This design was run with a modified .lib file in place of the original IHP SG13G2 PDK's. Gate delays, capacitances and power were changed (see the excerpt below), so these are not the results of the original IHP SG13G2. The PDK's .lef, .gds and wire RC files are unchanged.

**src/rtl/mips32_rtype_issuer.sv**
```systemverilog
// Queues R-type field requests, encodes them into MIPS32 words and issues them one at a time
// to an executor, returning the result (or a timeout marker) as a one-cycle response.
module mips32_rtype_issuer #(
    parameter int unsigned DEPTH   = 4,
    parameter int unsigned TIMEOUT = 15
) (
    input  logic        clk,
    input  logic        rst,
    input  logic        req_valid_i,
    output logic        req_ready_o,
    input  logic [5:0]  req_funct_i,
    input  logic [4:0]  req_rs_i,
    input  logic [4:0]  req_rt_i,
    input  logic [4:0]  req_rd_i,
    input  logic [4:0]  req_shamt_i,
    output logic        instr_valid_o,
    input  logic        instr_ready_i,
    output logic [31:0] instr_o,
    input  logic        res_valid_i,
    input  logic [31:0] res_i,
    output logic        rsp_valid_o,
    output logic [4:0]  rsp_rd_o,
    output logic [31:0] rsp_data_o,
    output logic        rsp_timeout_o,
    output logic        bad_funct_o,
    output logic [7:0]  issued_cnt_o
);
    localparam int unsigned AW = (DEPTH > 1) ? $clog2(DEPTH) : 1;
    localparam int unsigned CW = $clog2(DEPTH + 1);
    localparam int unsigned TW = $clog2(TIMEOUT + 1);

    typedef enum logic [1:0] {StIdle, StIssue, StWait, StResp} state_e;

    state_e        state_q;
    logic [25:0]   mem_q [DEPTH];
    logic [AW-1:0] wr_ptr_q, rd_ptr_q;
    logic [CW-1:0] count_q, count_d;
    logic          bad_funct_q;
    logic [31:0]   instr_q;
    logic          instr_valid_q;
    logic          rsp_valid_q;
    logic [4:0]    rsp_rd_q;
    logic [31:0]   rsp_data_q;
    logic          rsp_timeout_q;
    logic [7:0]    issued_q;
    logic [TW-1:0] tmo_q;

    logic funct_ok, accept, push, pop;

    always_comb begin
        funct_ok = 1'b0;
        case (req_funct_i)
            6'b100000, 6'b100001, 6'b100010, 6'b100011, 6'b100100,
            6'b100101, 6'b100111, 6'b000000, 6'b000010, 6'b101011: funct_ok = 1'b1;
            default: funct_ok = 1'b0;
        endcase
    end

    assign req_ready_o = (count_q != CW'(DEPTH));
    assign accept      = req_valid_i && req_ready_o;
    assign push        = accept && funct_ok;
    assign pop         = (state_q == StIdle) && (count_q != '0);

    always_comb begin
        count_d = count_q;
        if (push && !pop) begin
            count_d = count_q + CW'(1);
        end else if (!push && pop) begin
            count_d = count_q - CW'(1);
        end
    end

    // Storage is not reset; occupancy is tracked by count_q alone.
    always_ff @(posedge clk) begin
        if (push) begin
            mem_q[wr_ptr_q] <= {req_rs_i, req_rt_i, req_rd_i, req_shamt_i, req_funct_i};
        end
    end

    always_ff @(posedge clk or posedge rst) begin
        if (rst) begin
            wr_ptr_q    <= '0;
            rd_ptr_q    <= '0;
            count_q     <= '0;
            bad_funct_q <= 1'b0;
        end else begin
            count_q     <= count_d;
            bad_funct_q <= accept && !funct_ok;
            if (push) wr_ptr_q <= wr_ptr_q + AW'(1);
            if (pop)  rd_ptr_q <= rd_ptr_q + AW'(1);
        end
    end

    always_ff @(posedge clk or posedge rst) begin
        if (rst) begin
            state_q       <= StIdle;
            instr_q       <= '0;
            instr_valid_q <= 1'b0;
            rsp_valid_q   <= 1'b0;
            rsp_rd_q      <= '0;
            rsp_data_q    <= '0;
            rsp_timeout_q <= 1'b0;
            issued_q      <= '0;
            tmo_q         <= '0;
        end else begin
            unique case (state_q)
                StIdle: begin
                    if (pop) begin
                        instr_q       <= {6'b000000, mem_q[rd_ptr_q]};
                        instr_valid_q <= 1'b1;
                        state_q       <= StIssue;
                    end
                end
                StIssue: begin
                    if (instr_ready_i) begin
                        instr_valid_q <= 1'b0;
                        issued_q      <= issued_q + 8'd1;
                        tmo_q         <= '0;
                        state_q       <= StWait;
                    end
                end
                StWait: begin
                    if (res_valid_i) begin
                        rsp_data_q    <= res_i;
                        rsp_timeout_q <= 1'b0;
                        rsp_valid_q   <= 1'b1;
                        rsp_rd_q      <= instr_q[15:11];
                        state_q       <= StResp;
                    end else if (tmo_q == TW'(TIMEOUT - 1)) begin
                        rsp_data_q    <= '0;
                        rsp_timeout_q <= 1'b1;
                        rsp_valid_q   <= 1'b1;
                        rsp_rd_q      <= instr_q[15:11];
                        state_q       <= StResp;
                    end else begin
                        tmo_q <= tmo_q + TW'(1);
                    end
                end
                StResp: begin
                    rsp_valid_q   <= 1'b0;
                    rsp_timeout_q <= 1'b0;
                    state_q       <= StIdle;
                end
                default: state_q <= StIdle;
            endcase
        end
    end

    assign instr_valid_o = instr_valid_q;
    assign instr_o       = instr_q;
    assign rsp_valid_o   = rsp_valid_q;
    assign rsp_rd_o      = rsp_rd_q;
    assign rsp_data_o    = rsp_data_q;
    assign rsp_timeout_o = rsp_timeout_q;
    assign bad_funct_o   = bad_funct_q;
    assign issued_cnt_o  = issued_q;
endmodule
```
**config.mk**
```make
export PLATFORM = ihp-sg13g2
export DESIGN_NAME = mips32_rtype_issuer
export DESIGN_NICKNAME = d
export VERILOG_FILES = /design/src/rtl/mips32_rtype_issuer.sv
export SDC_FILE = /design/constraint.sdc
export NUM_CORES = 1
export LEC_CHECK = 0
export ABC_AREA = 1
export BUFFER_PORTS_ARGS = -buffer_cell sg13g2_buf_2
export CORE_MARGIN = 20
export CORE_UTILIZATION = 55
export DETAILED_ROUTE_END_ITERATION = 10
export LIB_FILES = /design/modified/sg13g2_stdcell_typ_1p20V_25C.lib
export PLACE_DENSITY = 0.8
export REMOVE_ABC_BUFFERS = 1
export SLEW_MARGIN = 5
export SYNTH_ARGS = -nofsm -noshare
export SYNTH_HDL_FRONTEND = slang
export SYNTH_SLANG_ARGS = --single-unit
```
**constraint.sdc**
```tcl
create_clock -name clk -period 5.9 [get_ports clk]
set_input_delay 0.885 -clock clk [delete_from_list [all_inputs] [get_ports clk]]
set_output_delay 0.885 -clock clk [all_outputs]
set_load 0.02 [all_outputs]
```
**ihp-sg13g2_excerpts/config.mk**
```make
# Some lines of ihp-sg13g2/config.mk
# The design's config.mk overrides what is set with ?=.
export DONT_USE_CELLS += \
sg13g2_lgcp_1 \
sg13g2_sighold \
sg13g2_slgcp_1 \
sg13g2_dfrbp_2
export IO_PLACER_V ?= Metal2
export IO_PLACER_H ?= Metal3
export CORE_MARGIN ?= 17.5
export PLACE_DENSITY ?= 0.65
export MIN_ROUTING_LAYER    ?= Metal2
export MAX_ROUTING_LAYER    ?= Metal5
```
**ihp-sg13g2_excerpts/tech.lef**
```lef
# Some lines of ihp-sg13g2/lef/sg13g2_tech.lef
LAYER Metal1
  TYPE ROUTING ;
  DIRECTION HORIZONTAL ;
  PITCH 0.42 ;
  WIDTH 0.16 ;
END Metal1
LAYER Metal2
  TYPE ROUTING ;
  DIRECTION VERTICAL ;
  PITCH 0.48 ;
  WIDTH 0.20 ;
END Metal2
LAYER Metal3
  TYPE ROUTING ;
  DIRECTION HORIZONTAL ;
  PITCH 0.42 ;
  WIDTH 0.20 ;
END Metal3
LAYER Metal4
  TYPE ROUTING ;
  DIRECTION VERTICAL ;
  PITCH 0.48 ;
  WIDTH 0.20 ;
END Metal4
LAYER Metal5
  TYPE ROUTING ;
  DIRECTION HORIZONTAL ;
  PITCH 0.42 ;
  WIDTH 0.20 ;
END Metal5
# Some lines of ihp-sg13g2/lef/sg13g2_stdcell.lef
SITE CoreSite
  CLASS CORE ;
  SIZE 0.48 BY 3.78 ;
END CoreSite
```
**ihp-sg13g2_excerpts/setRC.tcl**
```tcl
# Some lines of ihp-sg13g2/setRC.tcl
# kohm/um and pF/um, for estimates until the routed wires are extracted.
set_layer_rc -layer Metal2 -resistance 2.53519E-03 -capacitance 1.69121E-04
set_layer_rc -layer Metal3 -resistance 1.54329E-03 -capacitance 1.82832E-04
set_layer_rc -layer Metal4 -resistance 6.31424E-04 -capacitance 1.66454E-04
set_layer_rc -layer Metal5 -resistance 6.84051E-04 -capacitance 8.57431E-05
set_wire_rc -signal -resistance 2.07259E-03 -capacitance 1.73072E-04
set_wire_rc -clock -resistance 2.48603E-03 -capacitance 1.44812E-04
```
**ihp-sg13g2_excerpts/modified/cells.lib**
```liberty
/* modified .lib (not the original values) */
/* Excerpt of the modified library that the flow read. It holds, for a selection of cell families,
   the type with the most instances after synthesis. Some cells of the worst setup path after layout
   are included. Delay tables are given for some arcs of that path, cut to the rows and columns near
   its slews and loads. Of an arc's conditions, only those that set its delay on the path are kept.
   Further tables are examples, with their first few index points only. Everything else is left out.
   */
/* /design/modified/sg13g2_stdcell_typ_1p20V_25C.lib (modified) */
library (sg13g2_stdcell_typ_1p20V_25C) {
  delay_model : table_lookup;
  capacitive_load_unit (1,pf);
  leakage_power_unit : "1pW";
  time_unit : "1ns";
  voltage_unit : "1V";
  input_threshold_pct_fall : 50;
  input_threshold_pct_rise : 50;
  nom_voltage : 1.2;
  output_threshold_pct_fall : 50;
  output_threshold_pct_rise : 50;
  slew_lower_threshold_pct_fall : 20;
  slew_lower_threshold_pct_rise : 20;
  slew_upper_threshold_pct_fall : 80;
  slew_upper_threshold_pct_rise : 80;
  power_lut_template (POWER_7x7ds1) {
    variable_1 : input_transition_time;
    variable_2 : total_output_net_capacitance;
  }
  lu_table_template (TIMING_DELAY_7x7ds1) {
    variable_1 : input_net_transition;
    variable_2 : total_output_net_capacitance;
  }
  power_lut_template (passive_POWER_7x1ds1) {
    variable_1 : input_transition_time;
  }
  cell (sg13g2_a21oi_1) {
    area : 9.072;
    cell_leakage_power : 198.045;
    pin (Y) {
      direction : "output";
      function : "!((A1*A2)+B1)";
      timing () {
        related_pin : "A1";
        timing_sense : negative_unate;
        timing_type : combinational;
        cell_rise (TIMING_DELAY_7x7ds1) {
          index_1 ("0.0186, 0.0966, 0.174");
          index_2 ("0.001, 0.0234, 0.039");
          values ( \
            "0.0558231, 0.212657, 0.319796", \
            "0.0864509, 0.251283, 0.358927", \
            "0.103217, 0.283758, 0.392771" \
          );
        }
      }
    }
    pin (A1) {
      direction : "input";
      capacitance : 0.00325503;
    }
    pin (A2) {
      direction : "input";
      capacitance : 0.00329345;
    }
    pin (B1) {
      direction : "input";
      capacitance : 0.00310855;
    }
  }
  cell (sg13g2_and2_1) {
    area : 9.072;
    cell_leakage_power : 273.844;
    pin (X) {
      direction : "output";
      function : "(A*B)";
    }
    pin (A) {
      direction : "input";
      capacitance : 0.0020849;
    }
    pin (B) {
      direction : "input";
      capacitance : 0.00207962;
    }
  }
  cell (sg13g2_and3_2) {
    area : 12.7008;
    pin (X) {
      direction : "output";
      function : "(A*B*C)";
      timing () {
        related_pin : "C";
        timing_sense : positive_unate;
        timing_type : combinational;
        cell_rise (TIMING_DELAY_7x7ds1) {
          index_1 ("0.0186, 0.0966, 0.174");
          index_2 ("0.001, 0.0468");
          values ( \
            "0.0900079, 0.154023", \
            "0.111624, 0.175838", \
            "0.1281, 0.193209" \
          );
        }
      }
    }
    pin (A) {
      direction : "input";
      capacitance : 0.00209466;
    }
    pin (B) {
      direction : "input";
      capacitance : 0.00206965;
    }
    pin (C) {
      direction : "input";
      capacitance : 0.00207283;
    }
  }
  cell (sg13g2_buf_1) {
    area : 7.2576;
    cell_leakage_power : 148.928;
    pin (X) {
      direction : "output";
      function : "A";
      timing () {
        related_pin : "A";
        timing_sense : positive_unate;
        timing_type : combinational;
        cell_fall (TIMING_DELAY_7x7ds1) {
          index_1 ("0.0186, 0.0966, 0.174, 0.3294");
          index_2 ("0.001, 0.0234, 0.039");
          values ( \
            "0.0379428, 0.0776815, 0.102797", \
            "0.0615465, 0.102338, 0.127501", \
            "0.0759031, 0.117694, 0.142936", \
            "0.095562, 0.140104, 0.165277" \
          );
        }
      }
    }
    pin (A) {
      direction : "input";
      capacitance : 0.00264817;
    }
  }
  cell (sg13g2_dfrbpq_1) {
    area : 48.9888;
    cell_leakage_power : 924.034;
    pin (Q) {
      direction : "output";
      function : "IQ";
      timing () {
        related_pin : "CLK";
        timing_sense : non_unate;
        timing_type : rising_edge;
        cell_rise (TIMING_DELAY_7x7ds1) {
          index_1 ("0.0186, 0.0966");
          index_2 ("0.001, 0.0234");
          values ( \
            "0.175069, 0.248143", \
            "0.217149, 0.290866" \
          );
        }
      }
    }
    pin (CLK) {
      direction : "input";
      capacitance : 0.00321283;
      internal_power () {
        rise_power (passive_POWER_7x1ds1) {
          index_1 ("0.0186, 0.0966, 0.174");
          values ( \
            "0.0149132, 0.0143917, 0.0144273" \
          );
        }
      }
    }
    pin (D) {
      direction : "input";
      capacitance : 0.00164676;
    }
    pin (RESET_B) {
      direction : "input";
      capacitance : 0.00590053;
    }
    ff (IQ,IQN) {
      clear : "RESET_B'";
      clocked_on : "CLK";
      next_state : "D";
    }
  }
  cell (sg13g2_inv_1) {
    area : 5.4432;
    cell_leakage_power : 91.3546;
    pin (Y) {
      direction : "output";
      function : "!(A)";
    }
    pin (A) {
      direction : "input";
      capacitance : 0.00361299;
    }
  }
  cell (sg13g2_inv_4) {
    area : 10.8864;
    pin (Y) {
      direction : "output";
      function : "!(A)";
      timing () {
        related_pin : "A";
        timing_sense : negative_unate;
        timing_type : combinational;
        cell_rise (TIMING_DELAY_7x7ds1) {
          index_1 ("0.0186, 0.0966");
          index_2 ("0.001, 0.0936");
          values ( \
            "0.0222243, 0.112265", \
            "0.0413178, 0.168676" \
          );
        }
      }
    }
    pin (A) {
      direction : "input";
      capacitance : 0.0141386;
    }
  }
  cell (sg13g2_mux2_1) {
    area : 18.144;
    cell_leakage_power : 357.192;
    pin (X) {
      direction : "output";
      function : "(!S*A0)+(S*A1)";
      timing () {
        related_pin : "A0";
        timing_sense : positive_unate;
        timing_type : combinational;
        cell_rise (TIMING_DELAY_7x7ds1) {
          index_1 ("0.0186, 0.0966");
          index_2 ("0.001, 0.0234");
          values ( \
            "0.0723191, 0.136964", \
            "0.104828, 0.169777" \
          );
        }
      }
    }
    pin (A0) {
      direction : "input";
      capacitance : 0.00328105;
    }
    pin (A1) {
      direction : "input";
      capacitance : 0.00340384;
    }
    pin (S) {
      direction : "input";
      capacitance : 0.00595937;
    }
  }
  cell (sg13g2_nand2_1) {
    area : 7.2576;
    cell_leakage_power : 134.868;
    pin (Y) {
      direction : "output";
      function : "!(A*B)";
      timing () {
        related_pin : "A";
        timing_sense : negative_unate;
        timing_type : combinational;
        cell_fall (TIMING_DELAY_7x7ds1) {
          index_1 ("0.0186, 0.0966, 0.174");
          index_2 ("0.001, 0.0234, 0.039");
          values ( \
            "0.0373851, 0.153936, 0.232975", \
            "0.0656347, 0.205343, 0.285419", \
            "0.0815581, 0.249486, 0.335036" \
          );
        }
      }
      internal_power () {
        related_pin : "B";
        rise_power (POWER_7x7ds1) {
          index_1 ("0.0186, 0.0966");
          index_2 ("0.001, 0.0234, 0.039");
          values ( \
            "0.00180306, 0.00193944, 0.00191662", \
            "0.00166205, 0.00181361, 0.00181841" \
          );
        }
      }
    }
    pin (A) {
      direction : "input";
      capacitance : 0.00331882;
    }
    pin (B) {
      direction : "input";
      capacitance : 0.00342484;
    }
  }
  cell (sg13g2_nor2_1) {
    area : 7.2576;
    cell_leakage_power : 104.484;
    pin (Y) {
      direction : "output";
      function : "!(A+B)";
      timing () {
        related_pin : "B";
        timing_sense : negative_unate;
        timing_type : combinational;
        cell_fall (TIMING_DELAY_7x7ds1) {
          index_1 ("0.0186, 0.0966");
          index_2 ("0.001, 0.0234, 0.039");
          values ( \
            "0.0221581, 0.074478, 0.109293", \
            "0.0436285, 0.120979, 0.158763" \
          );
        }
      }
    }
    pin (A) {
      direction : "input";
      capacitance : 0.00279743;
    }
    pin (B) {
      direction : "input";
      capacitance : 0.00268554;
    }
  }
  cell (sg13g2_o21ai_1) {
    area : 9.072;
    cell_leakage_power : 184.894;
    pin (Y) {
      direction : "output";
      function : "!((A1+A2)*B1)";
      timing () {
        related_pin : "B1";
        timing_sense : negative_unate;
        timing_type : combinational;
        when : "(!A1 * A2)";
        cell_fall (TIMING_DELAY_7x7ds1) {
          index_1 ("0.0186, 0.0966");
          index_2 ("0.001, 0.0234, 0.039");
          values ( \
            "0.0262579, 0.107862, 0.163129", \
            "0.0441341, 0.141818, 0.197917" \
          );
        }
      }
      internal_power () {
        related_pin : "B1";
        rise_power (POWER_7x7ds1) {
          index_1 ("0.0186, 0.0966");
          index_2 ("0.001, 0.0234, 0.039");
          values ( \
            "0.00239933, 0.00312693, 0.00311613", \
            "0.00218205, 0.00279254, 0.00284775" \
          );
        }
      }
    }
    pin (A1) {
      direction : "input";
      capacitance : 0.00310183;
    }
    pin (A2) {
      direction : "input";
      capacitance : 0.00307335;
    }
    pin (B1) {
      direction : "input";
      capacitance : 0.00295286;
    }
  }
  cell (sg13g2_tiehi) {
    area : 7.2576;
    cell_leakage_power : 126.003;
    pin (L_HI) {
      direction : "output";
      function : "1";
    }
  }
  cell (sg13g2_xnor2_1) {
    area : 14.5152;
    cell_leakage_power : 521.976;
    pin (Y) {
      direction : "output";
      function : "!(A^B)";
      timing () {
        related_pin : "A";
        timing_sense : non_unate;
        timing_type : combinational;
        cell_rise (TIMING_DELAY_7x7ds1) {
          index_1 ("0.0186, 0.0966");
          index_2 ("0.001, 0.0234, 0.039");
          values ( \
            "0.0369893, 0.126762, 0.187916", \
            "0.0557177, 0.148636, 0.210038" \
          );
        }
      }
    }
    pin (A) {
      direction : "input";
      capacitance : 0.00708346;
    }
    pin (B) {
      direction : "input";
      capacitance : 0.00641127;
    }
  }
}
```
The following results are with the modified .lib, not the original.
---- Use of the excerpt's cells after synthesis ----
instances and area
  cell                           count  area (um2)
  o21ai_1                        197    1,787.2
  dfrbpq_1                       192    9,405.8
  nand2_1                        107    776.6
  inv_1                          103    560.6
  a21oi_1                        47     426.4
  mux2_1                         25     453.6
  buf_1                          22     159.7
  nor2_1                         18     130.6
  xnor2_1                        12     174.2
  and2_1                         7      63.5
  inv_4                          5      54.4
  and3_2                         1      12.7
  tiehi                          1      7.3
  types not in the excerpt (22)  159    1,970.1
  total                          896    15,982.7

---- Cell delays on the worst setup path of the routed design ----
Extracted parasitics: loads include the wires, and delays are computed at the effective capacitance, not at the whole load.
launch
  path kind ............................... input to register
  arrival at the input port ............... 0.8850 ns
arc by arc
  cell     timing arc  transitions  wire delay to the input (ns)  input slew (ns)  fanout  load capacitance (pF)  arc delay (ns)
  buf_2    A->X        fall->fall   0.0000                        0.0001           2       0.0207                 0.0566
  inv_4    A->Y        fall->rise   0.0003                        0.0310           5       0.0270                 0.0520
  nor2_1   B->Y        rise->fall   0.0003                        0.0476           1       0.0034                 0.0367
  o21ai_1  A2->Y       fall->rise   0.0000                        0.0238           2       0.0073                 0.0905
  and3_2   C->X        rise->rise   0.0000                        0.0903           6       0.0420                 0.1664
  buf_1    A->X        rise->rise   0.0012                        0.0799           7       0.0362                 0.1279
  nand2_1  A->Y        rise->fall   0.0000                        0.1102           7       0.0379                 0.2878
  buf_1    A->X        fall->fall   0.0010                        0.2778           5       0.0192                 0.1244
  buf_1    A->X        fall->fall   0.0000                        0.0523           7       0.0312                 0.1008
  buf_1    A->X        fall->fall   0.0002                        0.0737           5       0.0230                 0.0940
  nand2_1  A->Y        fall->rise   0.0003                        0.0566           1       0.0057                 0.0604
  o21ai_1  B1->Y       rise->fall   0.0001                        0.0501           1       0.0033                 0.0426
end of the path
  arrival time ............................ 2.1286 ns
  required time ........................... 6.0306 ns
  path slack .............................. 3.9020 ns

The following results are with the modified .lib, not the original.
==> summary.txt <==
================================================================================
Worst clock skew ..................................................      3.03 ps
Worst Tran Pin Value ..............................................       292 ps
TritonCTS clock tree ..............................................         done
Clock buffer count from CTS .......................................           49
Number of antenna violations at the first check in global routing .            0
Yosys warning count ...............................................            1
Drt pass-1 iters ..................................................            4
Endpoint of the most critical register-to-register path ........... mem_q[0][20]$_DFFE_PP_
Upper clock frequency limit .......................................    0.501 GHz
Max Transition Viols Final ........................................            0
Largest net degree at the start of global routing .................           17
Width of the die ..................................................       210 um
Die footprint .....................................................   0.0443 mm2
GR Layer Usage Metal2 .............................................        21.1%
Number of max-fanout violations in the final report ...............            1
Initial Utilization ...............................................        56.6%
Switching Power ...................................................      1.40 mW
Share of the cycle needed by the critical path after routing ......        33.9%
Slew Limit Headroom ...............................................        88.3%
Drt drc ...........................................................            0
Antenna-violating nets left .......................................            0
Reg-to-reg setup timing slack .....................................      4240 ps
Io pins ...........................................................          145
Row cnt ...........................................................           44
Number of max-capacitance violations reported .....................            0
Largest driver fanout on the critical path ........................            7
GR Layer Usage Metal4 .............................................           0%
Internal Dissipation ..............................................      4.85 mW
Total power per unit cell area ....................................   324 mW/mm2
Xor/xnor share of the synthesized area ............................        1.27%
Number of buffers inserted to repair setup after CTS ..............            0
CTS H-tree lvls ...................................................            5
Latest clock arrival within the worst-skew pair ...................       270 ps
Fin cells .........................................................         1216
Sequential element share of the synthesized area ..................        58.9%
Total cell area at the placement stage ............................   0.0178 mm2
Sequential cell fraction of total power ...........................        59.1%
Share of power burned in combinational logic ......................        20.6%
DR vias ...........................................................         6606
Area of combinational cells with multiple inputs ..................  0.00497 mm2
Sinks on the clock net ............................................          192
Data required time of the worst path ..............................      6030 ps
Number of buffers on the longest clock path .......................            3
Final wirelength ..................................................     28900 um
Violations in the final reports ................................... fanout limit
Data arrival time at the worst-slack endpoint .....................      2130 ps
Fraction of layout cells with a size suffix above 1 ...............        20.4%
Number of global-route vias before repair .........................         6934
Footprint of the flip-flops and latches ...........................  0.00941 mm2
Crit. End Element .................................................         flop
Setup-violating endpoint count in the final report ................            0
Setup total negative slack ........................................         0 ps
Number of port buffers ............................................          138
Metal2 wire length ................................................     14700 um
Result of the run ................................................. finished, violations left
Global-route layer with the greatest usage ........................       Metal2
Growth of design area from synthesis to finish ....................        20.5%
Aggregate global-route resource usage .............................        8.67%
Routing usage on Metal3 ...........................................        14.3%
Setup repair after global routing missed its margin ...............        false
Area fraction in and, or, nand and nor cells after synthesis ......        12.4%
Startpoint type of the worst setup path ...........................   input port
R2R Path Start .................................................... count_q[0]$_DFFE_PP0P_
Switching share of total power ....................................        22.4%
Main combinational cell family by area after synthesis ............ compound AO/OA/AOI/OAI gates
Fin. Hold Viols ...................................................            0
Min Tclk post-route ...............................................      2000 ps
Number of register bits inferred by synthesis .....................          192
Hold-fix buffers, CTS .............................................            0
Capturing element of the worst setup path ......................... mem_q[3][8]$_DFFE_PP_
Number of standard cells after synthesis ..........................          896
Class of the most critical setup path .............................    in -> reg
Maximum vdd ir drop ...............................................      5650 uV
Diode count .......................................................            0
GR Overflow Total .................................................            0
Die extent in y ...................................................       210 um
Routability cong. .................................................        0.567
Clock share of power ..............................................        20.3%
Root Buffer ....................................................... sg13g2_buf_8
Synth Cell Area ...................................................   0.0160 mm2
Core outline area .................................................   0.0283 mm2
HPWL after detailed placement .....................................     22300 um
Clk slew on worst S/H paths .......................................        20 ps
Metal3 wire len ...................................................     13300 um
Nets@finish .......................................................         1281
Portion of netlist area occupied by mux cells .....................        2.84%
Placed instance count .............................................         1167
Number of unique standard cell types used by synthesis ............           35
Via density per instance ..........................................         5.43
Count of filler cells inserted in the layout ......................         1327
Number of DRC markers after the initial detailed-route iteration ..          251
Post-CTS Resized ..................................................            0
Post-synthesis average cell area ..................................     17.8 um2
Setup WS post-layout ..............................................      3900 ps
Dpl ws ............................................................      3660 ps
Worst hold path class .............................................   reg -> reg
Routed length on Metal4 ...........................................       887 um
Tapcell Cnt .......................................................            0
Leak ..............................................................      1360 nW
Compound-cell area share of the yosys netlist .....................        14.6%
Finished Core Util ................................................        68.2%
Timing startpoint of the critical path ............................ req_funct_i[1]
Global-route wire length before repair ............................     45200 um
Cell count of the worst reg-to-reg path ...........................           12
Total non-filler cell area in the finished layout .................   0.0193 mm2
Drt wl/cell .......................................................      23.7 um
================================================================================
## state kept, by name, indices dropped and copies added, names as in the netlist
name,count
instr_valid_o,1
wr_ptr_q,2
rsp_timeout_o,1
rd_ptr_q,2
state_q,2
rsp_data_o,32
instr_o,26
mem_q,104
rsp_rd_o,5
tmo_q,4
bad_funct_o,1
issued_cnt_o,8
count_q,3
rsp_valid_o,1
## cells in the mapped netlist
library cell | number | area share [%]
sg13g2_tielo | 1 | 0.045
sg13g2_and3_1 | 2 | 0.16
sg13g2_nor4_2 | 1 | 0.14
sg13g2_tiehi | 1 | 0.045
sg13g2_buf_1 | 22 | 1.0
sg13g2_buf_2 | 13 | 0.74
sg13g2_xnor2_1 | 12 | 1.1
sg13g2_nand2b_1 | 8 | 0.45
sg13g2_a21oi_2 | 1 | 0.091
sg13g2_nand3_1 | 34 | 1.9
sg13g2_nor3_2 | 1 | 0.10
sg13g2_inv_2 | 3 | 0.14
sg13g2_buf_16 | 1 | 0.28
sg13g2_nand2_1 | 107 | 4.9
sg13g2_inv_4 | 5 | 0.34
sg13g2_dfrbpq_1 | 192 | 59
sg13g2_and2_1 | 7 | 0.40
sg13g2_nor2_2 | 3 | 0.20
sg13g2_o21ai_1 | 197 | 11
sg13g2_nand3b_1 | 1 | 0.079
sg13g2_inv_1 | 103 | 3.5
sg13g2_nand4_1 | 1 | 0.068
sg13g2_a22oi_1 | 8 | 0.54
sg13g2_a21oi_1 | 47 | 2.7
sg13g2_inv_8 | 2 | 0.23
sg13g2_buf_8 | 18 | 2.7
sg13g2_buf_4 | 12 | 1.1
sg13g2_a21o_1 | 1 | 0.079
sg13g2_nor3_1 | 2 | 0.11
sg13g2_nor2_1 | 18 | 0.82
sg13g2_xor2_1 | 2 | 0.18
sg13g2_nor2b_2 | 1 | 0.079
sg13g2_and3_2 | 1 | 0.079
sg13g2_mux2_1 | 25 | 2.8
sg13g2_nand2_2 | 43 | 2.9
## through the flow
step / total power [mW] / hold slack, ps
floorplan: 4.55 / 262
global placement: 4.94 / 273
detailed placement: 5.00 / 275
CTS: 6.28 / 282
global route: 6.50 / 295
finish: 6.25 / 279
## how the worst min path moves through the flow
stage                           from                    end  slack (ps)  cells past startpoint
2_1_floorplan  mem_q[3][4]$_DFFE_PP_  mem_q[3][4]$_DFFE_PP_         260                      1
3_3_place_gp   mem_q[3][4]$_DFFE_PP_  mem_q[3][4]$_DFFE_PP_         270                      1
3_5_place_dp   mem_q[3][4]$_DFFE_PP_  mem_q[3][4]$_DFFE_PP_         280                      1
4_1_cts        mem_q[3][4]$_DFFE_PP_  mem_q[3][4]$_DFFE_PP_         280                      1
5_1_grt        mem_q[3][4]$_DFFE_PP_  mem_q[3][4]$_DFFE_PP_         300                      1
6_report       mem_q[3][4]$_DFFE_PP_  mem_q[3][4]$_DFFE_PP_         280                      1
## cells by family (layout without fill, tap and decap cells)
group	Yosys count	after routing
and+or+nand+nor	230	230
AOI/OAI and AO/OA	254	254
xor gates and xnor gates	14	14
buffers and inverters	179	391
muxes	25	25
DFF	192	192
other	2	110
## layout by cell type (no fill, tap or decap)
| cell | instances |
|---|---|
| sg13g2_nand2_2 | 43 |
| sg13g2_buf_1 | 91 |
| sg13g2_xnor2_1 | 12 |
| sg13g2_buf_16 | 16 |
| sg13g2_nand2b_1 | 8 |
| sg13g2_o21ai_1 | 197 |
| sg13g2_tiehi | 104 |
| sg13g2_nor2_2 | 3 |
| sg13g2_a22oi_1 | 8 |
| sg13g2_xor2_1 | 2 |
| sg13g2_a21oi_1 | 47 |
| sg13g2_nand3b_1 | 1 |
| sg13g2_buf_2 | 138 |
| sg13g2_nand2_1 | 107 |
| sg13g2_inv_2 | 3 |
| sg13g2_inv_8 | 2 |
| sg13g2_nor2_1 | 18 |
| sg13g2_mux2_1 | 25 |
| sg13g2_a21o_1 | 1 |
| sg13g2_nor2b_2 | 1 |
| sg13g2_and2_1 | 7 |
| sg13g2_nor3_2 | 1 |
| sg13g2_nor4_2 | 1 |
| sg13g2_inv_1 | 103 |
| sg13g2_inv_4 | 5 |
| sg13g2_dfrbpq_1 | 192 |
| sg13g2_and3_1 | 2 |
| sg13g2_and3_2 | 1 |
| sg13g2_nor3_1 | 2 |
| sg13g2_nand4_1 | 1 |
| sg13g2_buf_8 | 33 |
| sg13g2_nand3_1 | 34 |
| sg13g2_tielo | 6 |
| sg13g2_a21oi_2 | 1 |
## metal layers
layer	up-vias	part of all wire (%)
Metal1	3592	-
Metal2	2919	51
Metal3	92	46
Metal4	3	3.1
Metal5	-	0.073
## power by group through the flow
| stage | Combinational [mW] | Clock (mW) | Sequential, mW |
|---|---|---|---|
| finish | 1.29 | 1.27 | 3.69 |
| global route | 1.43 | 1.33 | 3.74 |
| floorplan | 0.741 | 0 | 3.81 |
| detailed placement | 1.29 | 0 | 3.71 |
| global placement | 1.25 | 0 | 3.70 |
| CTS | 1.30 | 1.28 | 3.70 |
## area by class of cell
type	instances	area share, %
Timing Repair Buffer	229	9.93
Clock buffer	49	7.81
Inverter	113	3.49
Multi-Input combinational cell	523	25.8
Tie cell	110	4.14
Sequential cell	192	48.8
## worst max-delay path, stage by stage
cell and delay, ps:
sg13g2_buf_2 60, sg13g2_inv_4 50, sg13g2_nor2_1 40, sg13g2_o21ai_1 90, sg13g2_and3_2 170, sg13g2_buf_1 130
sg13g2_nand2_1 290, sg13g2_buf_1 120, sg13g2_buf_1 100, sg13g2_buf_1 90, sg13g2_nand2_1 60, sg13g2_o21ai_1 40
Power figures use the tool's default switching activity.
